## src/rtl/avr_dmem_arbiter.sv

```systemverilog
`default_nettype none
// ============================================================================
// Module      : avr_dmem_arbiter
// Description : Single-port data SRAM arbiter between the CPU data port and
//               one auxiliary (debug/DMA) requester, with a starvation guard
//               and an aux lock for atomic multi-byte bursts.
// Revision    : 1.0 - initial release
// ============================================================================
module avr_dmem_arbiter #(
    parameter int STARVE_LIMIT = 4,
    parameter int AW           = 16
) (
    input  logic          CLK,
    input  logic          RST,

    input  logic          cpu_req,
    input  logic          cpu_we,
    input  logic [AW-1:0] cpu_addr,
    input  logic [7:0]    cpu_wdata,
    output logic          cpu_gnt,
    output logic          cpu_stall,
    output logic          cpu_rvalid,
    output logic [7:0]    cpu_rdata,

    input  logic          aux_req,
    input  logic          aux_we,
    input  logic [AW-1:0] aux_addr,
    input  logic [7:0]    aux_wdata,
    input  logic          aux_lock,
    output logic          aux_gnt,
    output logic          aux_rvalid,
    output logic [7:0]    aux_rdata,

    output logic          mem_en,
    output logic          mem_we,
    output logic [AW-1:0] mem_addr,
    output logic [7:0]    mem_wdata,
    input  logic [7:0]    mem_rdata
);

    localparam int            CW      = (STARVE_LIMIT < 1) ? 1 : $clog2(STARVE_LIMIT + 1);
    localparam logic [CW-1:0] C_LIMIT = CW'(STARVE_LIMIT);

    typedef enum logic [1:0] {
        SEL_NONE = 2'd0,
        SEL_CPU  = 2'd1,
        SEL_AUX  = 2'd2
    } sel_e;

    sel_e          sel;
    logic [CW-1:0] starve_cnt_q, starve_cnt_d;
    logic          lock_held_q,  lock_held_d;
    logic          cpu_rvalid_q, cpu_rvalid_d;
    logic          aux_rvalid_q, aux_rvalid_d;

    // Aux wins when it holds the lock, has waited long enough, or is alone.
    always_comb begin
        sel = SEL_NONE;
        if (!RST) begin
            if (aux_req && (lock_held_q || (starve_cnt_q >= C_LIMIT) || !cpu_req)) begin
                sel = SEL_AUX;
            end else if (cpu_req) begin
                sel = SEL_CPU;
            end
        end
    end

    assign cpu_gnt   = (sel == SEL_CPU);
    assign aux_gnt   = (sel == SEL_AUX);
    assign cpu_stall = cpu_req & ~cpu_gnt;

    always_comb begin
        mem_en    = 1'b0;
        mem_we    = 1'b0;
        mem_addr  = '0;
        mem_wdata = '0;
        case (sel)
            SEL_CPU: begin
                mem_en    = 1'b1;
                mem_we    = cpu_we;
                mem_addr  = cpu_addr;
                mem_wdata = cpu_wdata;
            end
            SEL_AUX: begin
                mem_en    = 1'b1;
                mem_we    = aux_we;
                mem_addr  = aux_addr;
                mem_wdata = aux_wdata;
            end
            default: begin
                mem_en = 1'b0;
            end
        endcase
    end

    always_comb begin
        starve_cnt_d = '0;
        if (aux_req && !aux_gnt) begin
            starve_cnt_d = (starve_cnt_q >= C_LIMIT) ? C_LIMIT : starve_cnt_q + CW'(1);
        end
        lock_held_d  = aux_gnt & aux_lock;
        cpu_rvalid_d = cpu_gnt & ~cpu_we;
        aux_rvalid_d = aux_gnt & ~aux_we;
    end

    always_ff @(posedge CLK) begin
        if (RST) begin
            starve_cnt_q <= '0;
            lock_held_q  <= 1'b0;
            cpu_rvalid_q <= 1'b0;
            aux_rvalid_q <= 1'b0;
        end else begin
            starve_cnt_q <= starve_cnt_d;
            lock_held_q  <= lock_held_d;
            cpu_rvalid_q <= cpu_rvalid_d;
            aux_rvalid_q <= aux_rvalid_d;
        end
    end

    // Gating with RST drops a read whose data would return in the reset cycle.
    assign cpu_rvalid = cpu_rvalid_q & ~RST;
    assign aux_rvalid = aux_rvalid_q & ~RST;
    assign cpu_rdata  = mem_rdata;
    assign aux_rdata  = mem_rdata;

endmodule
`default_nettype wire
```

## config.mk

```make
export PLATFORM = asap7
export DESIGN_NAME = avr_dmem_arbiter
export DESIGN_NICKNAME = d
export VERILOG_FILES = /design/src/rtl/avr_dmem_arbiter.sv
export SDC_FILE = /design/constraint.sdc
export NUM_CORES = 1
export LEC_CHECK = 0
export BUFFER_PORTS_ARGS = -buffer_cell BUFx2_ASAP7_75t_R
export CAP_MARGIN = 10
export CORE_UTILIZATION = 33
export CORNER = TC
export CTS_BUF_LIST = BUFx4_ASAP7_75t_R BUFx8_ASAP7_75t_R
export DETAILED_ROUTE_END_ITERATION = 16
export GPL_ROUTABILITY_DRIVEN = 0
export GPL_TIMING_DRIVEN = 0
export MAX_ROUTING_LAYER = M5
export PLACE_DENSITY = 0.91
export SLEW_MARGIN = 10
export SYNTH_ARGS = -nofsm -noshare
export SYNTH_HDL_FRONTEND = slang
export SYNTH_SLANG_ARGS = --single-unit
```

## constraint.sdc

```tcl
# times in ps, capacitances in fF
create_clock -name CLK -period 345 [get_ports CLK]
set_clock_uncertainty 10 [all_clocks]
set_input_delay 17.25 -clock CLK [delete_from_list [all_inputs] [get_ports CLK]]
set_output_delay 17.25 -clock CLK [all_outputs]
set_load 3 [all_outputs]
```

==> run_results.csv, run 1 <==
group,metric,value,unit
status,status,"completed",
layout,fin_nets,248,
routing,finalWirelength,393,um
synthesis,synth.yosys.seq_area_share,0.201,
clock_tree,clock_latency,45,ps
synthesis,syn_inst,76,
sta,setup_violations,0,
layout,final_core_util,0.716,
synthesis,yosys-top-cells-count,"25 x AO32x1, 20 x BUFx2, 6 x DFFHQNx1",
synthesis,synthAdderAreaFrac,0,
synthesis,synth_nets,139,
worst_setup_path,end_kind,"primary output",
clock_tree,cts_setup_buffers,0,
worst_setup_path,cpMaxStageDelayCell,"DFFHQNx1",
die,fp.dieW,7.14,um
synthesis,synth_compound_area_frac,0.385,
routing,wl_m4,67,um
clock_tree,postCtsResizedCells,0,
routing,drt_pre_antenna_iters,2,
power_and_ir_drop,total_power,90.6,uW
global_route,track_usage,0.119,
routing,ant_nets,0,
worst_setup_path,crit_path_cell_trace,"AND3x4 -> NOR3x2 -> BUFx6f -> AO32x1 -> BUFx2",
die,dieArea,51.0,um2
worst_setup_path,required,318,ps
synthesis,synth_xor_area_frac,0.0184,
routing,highest_layer,"M5",
hold_path,holdPathStages,4,
worst_setup_path,cp.arrival,258,ps
sta,fin_crit,285,ps
routing,m3_length,158,um
worst_setup_path,critPathMaxStageDelay,62,ps
placement,dpl_cell_area,17.1,um2
die,io_pins,110,
hold_path,hp-class,"primary input to register",
synthesis,synth_top_area_cell,"AO32x1",
clock_tree,tritoncts,"done",
sta,period_share,0.825,
sta,slew_viol_final,0,
routing,route.detailed.drc,0,
flow_run,maxCapViolCount,0,
worst_setup_path,start_kind,"register",
layout,antenna_cells,0,
placement,port_buffers,101,
synthesis,synth_simple_gate_area_frac,0.167,
clock_tree,root_buffer,"BUFx4",
layout,drive_gt1_frac,0.770,
worst_setup_path,crit_type,"register to primary output",
sta,slew-limit-headroom,0.871,
routing,wire_per_inst,1.79,um
worst_setup_path,cp_max_fo,10,
synthesis,synth_area_leaders,"AO32x1 33%, DFFHQNx1 20%, BUFx2 17%",
routing,wl_m2,125,um
clock_tree,clockBufferDepth,2,
power_and_ir_drop,leakagePower,15.9,nW
worst_setup_path,reg2reg_depth,4,
worst_setup_path,r2r_start,"starve_cnt_q[2]",
layout,finalInstanceArea,17.7,um2
placement,dp_hpwl,346,um
routing,dr_total_vias,1318,
worst_setup_path,r2r-end,"lock_held_q",
synthesis,synth_cell_types,16,
synthesis,syn_area_per_cell,0.115,um2
synthesis,async_reset_ff_frac,0,
sta,hold_violations,0,
die,core-area,24.7,um2
synthesis,ys.flop_type,"DFFHQNx1",
sta,tightest_slew,41.4,ps
power_and_ir_drop,vdd_drop_max,0.00209,V
clock_tree,cts.hold.buffers_added,3,
sta,max_freq,3510,MHz
synthesis,mappedNetlistArea,8.72,um2
global_route,grt_max_degree,11,
die,die_h,7.14,um
sta,timing.hold.ws,0.923,ps
synthesis,synth-seq-cells,6,
hold_path,worstHoldStart,"cpu_we",
routing,vias_per_cell,6.02,
synthesis,yosysMostFrequentCell,"AO32x1",
global_route,grt_overflow_total,0,
power_and_ir_drop,p_per_area,5130,nW/um2
synthesis,synth_comb_area_leader,"compound AO/OA/AOI/OAI gates",
routing,first_iter_violations,31,
worst_setup_path,r2r_setup_slack,147,ps
synthesis,yosys_warnings,1,
sta,rsz0062_at_grt,"no",
synthesis,netlist.area_leader.share,0.334,
global_route,grt_pass1_wl,586,um
sta,fin_tns_setup,0,ps
clock_tree,cts_htree_levels,1,
die,start_util,0.353,
clock_tree,path_clk_slew,11,ps
clock_tree,numCtsBuffers,3,
die,row_count,18,
hold_path,hold_path_end,"cpu_rvalid_q",
layout,syn2layout_area_growth,103,%
clock_tree,cts_num_sinks,6,
global_route,grt_pass1_vias,1325,
-- final cells by class --
class	instances	area (um2)
plain buffers	22	1.75
clock buffers	3	0.306
fillers	131	7.01
inverters	5	0.248
multi-input cells	43	4.97
flip-flops and latches	6	1.75
well taps	36	1.05
repair buffers	104	7.58
-- critical path: cells and delay by family (launching register included) --
kind | cells | cell delay, ps
AOI/OAI and AO/OA | 1 | 32
and+or+nand+nor | 2 | 62
buffers and inverters | 2 | 54
DFF | 1 | 62
-- sequential cells by signal, summed over array words and instances (netlist names) --
register      count
starve_cnt_q      3
aux_rvalid_q      1
cpu_rvalid_q      1
lock_held_q       1
-- placed cells by master (no fill, tap or decap) --
cell / instances
OAI21x1: 1
DFFHQNx1: 6
NOR2x1: 2
OA21x2: 1
AND3x4: 1
BUFx6f: 2
XOR2x2: 1
BUFx2: 124
AO32x1: 25
INVx2: 2
AOI21x1: 1
AND3x1: 4
AND2x2: 5
NOR3x2: 1
AO21x2: 1
INVx1: 3
BUFx4: 3
-- metrics by stage --
stage	setup slack, ps	std cells
after floorplan	132	76
after global placement	113	213
after detailed placement	111	213
after CTS	61.4	219
after global routing	54.3	219
final	60.2	219
-- cell families after synthesis --
logic type / count (synthesis)
AOI/OAI and AO/OA: 29
xor gates and xnor gates: 1
DFF: 6
and+or+nand+nor: 13
buffers and inverters: 27
-- power breakdown --
part | total (mW) | internal [mW] | switching [mW]
Clock | 0.0224 | 0.0155 | 0.00693
Combinational | 0.0464 | 0.0249 | 0.0215
Sequential | 0.0218 | 0.0214 | 0.000378
Total | 0.0906 | 0.0618 | 0.0288
-- metal layers --
layer / track usage / vias to the layer above
M1: - / 499
M2: 0.176 / 625
M3: 0.164 / 143
M4: 0.0587 / 51
M5: 0.0549 / 0
M6: - / 0
M7: - / -
-- worst max-delay path by stage --
stage | from | end | slack, ps
global placement | starve_cnt_q[2] | mem_addr[11] | 113
CTS | starve_cnt_q[2] | mem_addr[11] | 61
detailed placement | starve_cnt_q[2] | mem_addr[11] | 111
finish | starve_cnt_q[2] | mem_addr[11] | 60
floorplan | starve_cnt_q[2] | mem_addr[13] | 132
global route | starve_cnt_q[2] | mem_addr[11] | 54
(Power assumes the default switching activity.)
==> inputs of run 2 (changes only) <==
- CORE_UTILIZATION: 33 -> 28
- PLACE_DENSITY: 0.91 -> 0.83
- clock period: 345 -> 260 ps (I/O delays scaled with it)
==> run 2 against run 1 <==
The flow now finishes with violations (setup timing); count of clock-buffer cells in the layout stayed put; sequential cell count stayed put; critical path depth stayed put; global-route usage is 1.0 points lower; register-to-register slack worse by 85 ps; clock power is 28% higher; wire length is 5.9% higher; core utilization is 7.8 points lower; design area is 7.3% higher; die area is 13% higher; first-iteration DRC count is 65% lower; worst setup slack worse by 61 ps; critical path type unchanged.
==> run_results.csv, run 2 (same netlist as run 1, synthesis figures left out) <==
group,metric,value,unit
routing,drt_pre_antenna_iters,3,
status,status,"finished, violations left",
routing,finalWirelength,416,um
power_and_ir_drop,total_power,125,uW
die,row_count,20,
worst_setup_path,critPathMaxStageDelay,60,ps
global_route,grt_overflow_total,0,
layout,drive_gt1_frac,0.781,
routing,ant_nets,0,
placement,pre_cts_ws,27.5,ps
clock_tree,tritoncts,"done",
hold_path,hp-class,"primary input to register",
layout,finalInstanceArea,19.0,um2
worst_setup_path,start_kind,"register",
placement,dp_hpwl,359,um
worst_setup_path,required,237,ps
layout,layout_common_cells,"101 x BUFx2, 31 x BUFx3, 25 x AO32x1",
placement,port_buffers,101,
sta,rsz0062_at_grt,"yes",
die,dieArea,57.5,um2
clock_tree,root_buffer,"BUFx4",
worst_setup_path,crit_path_cell_trace,"AND3x4 -> NOR3x2 -> BUFx6f -> AO32x1 -> BUFx3",
sta,fin_crit,261,ps
routing,m3_length,178,um
layout,syn2layout_area_growth,117,%
layout,fillCellCount,149,
die,core-area,29.7,um2
sta,fin_tns_setup,-1.49,ps
routing,dr_total_vias,1363,
layout,largest_reg_flops,3,
die,die_h,7.58,um
clock_tree,numCtsBuffers,3,
clock_tree,clock_latency,44,ps
sta,setup_violations,4,
sta,max_freq,3830,MHz
routing,route.detailed.drc,0,
worst_setup_path,cp_top_family,"flip-flops",
clock_tree,cts_num_sinks,6,
global_route,grt_pass1_vias,1428,
global_route,track_usage,0.109,
worst_setup_path,crit_type,"register to primary output",
clock_tree,clockBufferDepth,2,
clock_tree,path_clk_slew,11,ps
layout,top_register,"starve_cnt_q",
status,violations,"setup timing",
routing,wl_m4,47,um
sta,period_share,1.00,
layout,final_common_cell,"BUFx2",
clock_tree,cts_htree_levels,1,
sta,tightest_slew,36.6,ps
die,start_util,0.293,
routing,wl_m2,131,um
placement,dpl.cell_count,217,
routing,wire_per_inst,1.79,um
die,fp.dieW,7.58,um
global_route,grt_pass1_wl,624,um
global_route,grt_max_degree,11,
layout,fin_cells,232,
sta,timing.hold.ws,1.13,ps
worst_setup_path,critPathBufInv,2,
power_and_ir_drop,leakagePower,18.5,nW
layout,fin_nets,257,
layout,antenna_cells,0,
layout,seq_area,1.75,um2
layout,final_core_util,0.637,
sta,slew_viol_final,0,
routing,vias_per_cell,5.88,
layout,multi_input_area,4.97,um2
placement,dpl_cell_area,17.2,um2
power_and_ir_drop,vdd_drop_max,0.00336,V
sta,hold_violations,0,
worst_setup_path,cp.arrival,238,ps
worst_setup_path,end_kind,"primary output",
power_and_ir_drop,p_per_area,6580,nW/um2
routing,first_iter_violations,11,
flow_run,maxCapViolCount,0,
worst_setup_path,cp_max_fo,10,
sta,setup_ws,-1.19,ps
worst_setup_path,cpMaxStageDelayCell,"DFFHQNx1",
die,io_pins,110,
sta,slew-limit-headroom,0.886,
==> run 2: report_power, final <==
group | switching [mW] | internal (mW)
registers | 0.000482 | 0.0284
clock network | 0.00823 | 0.0205
logic | 0.0296 | 0.0375
total | 0.0383 | 0.0864
==> run 2: metal layers <==
metal	GRT usage	share of wire	up-vias
M1	-	-	517
M2	0.152	0.31	630
M3	0.159	0.43	152
M4	0.0378	0.11	64
M5	0.0640	0.14	0
M6	-	0	0
M7	-	0	-
==> run 2: worst register-to-register path, delay by kind of cell (launching register included) <==
kind                   cells  stage delay (ps)
flip-flops                 1               59
buffers and inverters      2               43
AND/OR/NAND/NOR            3               76
==> run 2: final timing paths <==
kind | start | endpoint | slack, ps | cells after the start
worst min register to register | starve_cnt_q[0] | starve_cnt_q[0] | 55 | 1
worst min-delay path | aux_we | aux_rvalid_q | 1 | 4
worst max register to register | starve_cnt_q[2] | aux_rvalid_q | 62 | 5
worst max-delay path | starve_cnt_q[2] | mem_addr[10] | -1 | 5
==> run 2: what timing repair did <==
item / 4_1_cts / 5_1_grt
gates resized for setup: 17 / 8
setup endpoints to repair: 17 / 25
hold buffers: 5 / 0
endpoints found under the hold margin: 3 / 0
setup buffers: 6 / 1
pin swaps: 2 / 0
==> run 2: final cells by class <==
class / count / share of cell area
plain buffers: 22 / 0.0923
well taps: 40 / 0.0615
multi-input cells: 43 / 0.262
flip-flops and latches: 6 / 0.0923
repair buffers: 113 / 0.462
inverters: 5 / 0.0131
clock buffers: 3 / 0.0162
==> inputs of run 3 (changes only) <==
- CORE_MARGIN: unset -> 3
- SETUP_SLACK_MARGIN: unset -> 2.0
==> run 3 against run 2 <==
The flow still finishes with violations (setup timing); via count fell by 0.44%; count of clock-buffer cells in the layout did not move; highest routed layer unchanged; sequential share of layout area rose by 0.12 points.
==> run_results.csv, run 3 (same netlist as run 1, synthesis figures left out) <==
group,metric,value,unit
global_route,grt_max_degree,11,
worst_setup_path,cp.arrival,237,ps
die,start_util,0.309,
clock_tree,cts_htree_levels,1,
layout,syn2layout_area_growth,115,%
worst_setup_path,reg2reg_depth,5,
global_route,grt_overflow_total,0,
die,fp.dieW,11.6,um
sta,rsz0062_at_grt,"yes",
clock_tree,root_buffer,"BUFx4",
global_route,grt_pass1_vias,1392,
worst_setup_path,start_kind,"register",
layout,layout_common_cells,"102 x BUFx2, 28 x BUFx3, 25 x AO32x1",
layout,final_core_util,0.662,
power_and_ir_drop,power_frac_seq,0.228,
placement,port_buffers,101,
power_and_ir_drop,leakagePower,18.1,nW
sta,setup_violations,3,
clock_tree,cts_num_sinks,6,
clock_tree,clockBufferDepth,2,
layout,final_common_cell,"BUFx2",
sta,slew-limit-headroom,0.887,
status,violations,"setup timing",
hold_path,hold_path_end,"aux_rvalid_q",
clock_tree,numCtsBuffers,3,
sta,fin_crit,260,ps
routing,route.detailed.drc,0,
die,io_pins,110,
power_and_ir_drop,swShare,0.320,
routing,drt_pre_antenna_iters,3,
die,row_count,19,
clock_tree,clock_latency,45,ps
power_and_ir_drop,vdd_drop_max,0.00396,V
worst_setup_path,cp_max_fo,10,
global_route,grt_pass1_wl,901,um
worst_setup_path,end_kind,"primary output",
die,core-area,28.3,um2
placement,dp_hpwl,590,um
worst_setup_path,crit_type,"register to primary output",
layout,fillCellCount,158,
hold_path,worstHoldStart,"aux_we",
layout,fin_nets,255,
layout,largest_reg_flops,3,
routing,first_iter_violations,58,
clock_tree,tritoncts,"done",
power_and_ir_drop,p_sw,40.5,uW
routing,vias_per_cell,5.95,
placement,pre_cts_ws,29.2,ps
hold_path,holdPathStages,4,
sta,tightest_slew,36.2,ps
sta,setup_ws,-0.477,ps
layout,top_register,"starve_cnt_q",
hold_path,hp-class,"primary input to register",
power_and_ir_drop,p_int,86.1,uW
worst_setup_path,r2r_setup_slack,64,ps
power_and_ir_drop,p_per_area,6770,nW/um2
sta,hold_violations,0,
power_and_ir_drop,p_clk_frac,0.237,
die,die_h,11.6,um
die,dieArea,134,um2
layout,drive_gt1_frac,0.779,
sta,period_share,1.00,
routing,wire_per_inst,2.88,um
worst_setup_path,required,237,ps
routing,dr_total_vias,1357,
worst_setup_path,r2r-end,"aux_rvalid_q",
flow_run,maxCapViolCount,0,
global_route,track_usage,0.0739,
layout,antenna_cells,0,
clock_tree,path_clk_slew,11,ps
routing,ant_nets,0,
sta,max_freq,3840,MHz
power_and_ir_drop,total_power,127,uW
power_and_ir_drop,combPwrFrac,0.535,
sta,slew_viol_final,0,
worst_setup_path,r2r_start,"starve_cnt_q[2]",
status,status,"finished, violations left",
routing,finalWirelength,657,um
run 3: worst max path at each step:
stage,start,to,depth (start not counted),slack (ps)
after detailed placement,starve_cnt_q[2],mem_addr[11],5,29
final,starve_cnt_q[2],mem_addr[11],5,-0.5
after floorplan,starve_cnt_q[2],mem_addr[13],4,52
after global routing,starve_cnt_q[2],mem_addr[11],5,-8
after global placement,starve_cnt_q[2],mem_addr[11],5,31
after CTS,starve_cnt_q[2],mem_addr[11],5,-2
run 3: repair_timing:
action,CTS,global route
pin swaps,3,0
setup buffers,5,0
hold buffers,5,0
hold endpoints to repair,3,0
setup endpoints to repair,26,24
resized for setup,24,0
run 3: worst max-delay path, cell delays in order (launching register included):
cell and delay [ps]:
DFFHQNx1 59, AND3x4 35, NOR3x2 18, BUFx6f 25, AO32x1 31, BUFx3 22
run 3: through the flow:
step,setup TNS [ps],hold WS (ps),instances,instance area [um2]
finish,-1.09,2.74,228,18.7
global route,-130,2.68,228,18.7
CTS,-7.04,2.12,228,18.7
detailed placement,0,27.2,215,17.2
global placement,0,27.1,215,17.2
floorplan,0,9.18,76,8.72
run 3: area by class of cell:
type                       count  area [um2]  share of cell area
buffer                        22        1.75              0.0935
sequential                     6        1.75              0.0935
multi-input combinational     43        4.97               0.266
timing repair buffer         111        8.57               0.458
tap                           38        1.11              0.0592
clock buffer                   3       0.306              0.0164
inverter                       5       0.248              0.0133
run 3: per-layer routing:
metal | vias to the layer above | wire [um] | global-route usage
M7 | - | 0 | -
M2 | 624 | 160 | 0.0758
M1 | 513 | - | -
M6 | 0 | 0 | -
M3 | 143 | 281 | 0.109
M4 | 77 | 106 | 0.0456
M5 | 0 | 109 | 0.0540
run 3: power groups by stage:
stage | sequential [mW] | clock, mW | combinational (mW)
3_3_place_gp | 0.0295 | 0 | 0.0621
3_5_place_dp | 0.0295 | 0 | 0.0627
4_1_cts | 0.0289 | 0.0304 | 0.0685
2_1_floorplan | 0.0295 | 0 | 0.0312
5_1_grt | 0.0289 | 0.0316 | 0.0709
6_report | 0.0289 | 0.0299 | 0.0677
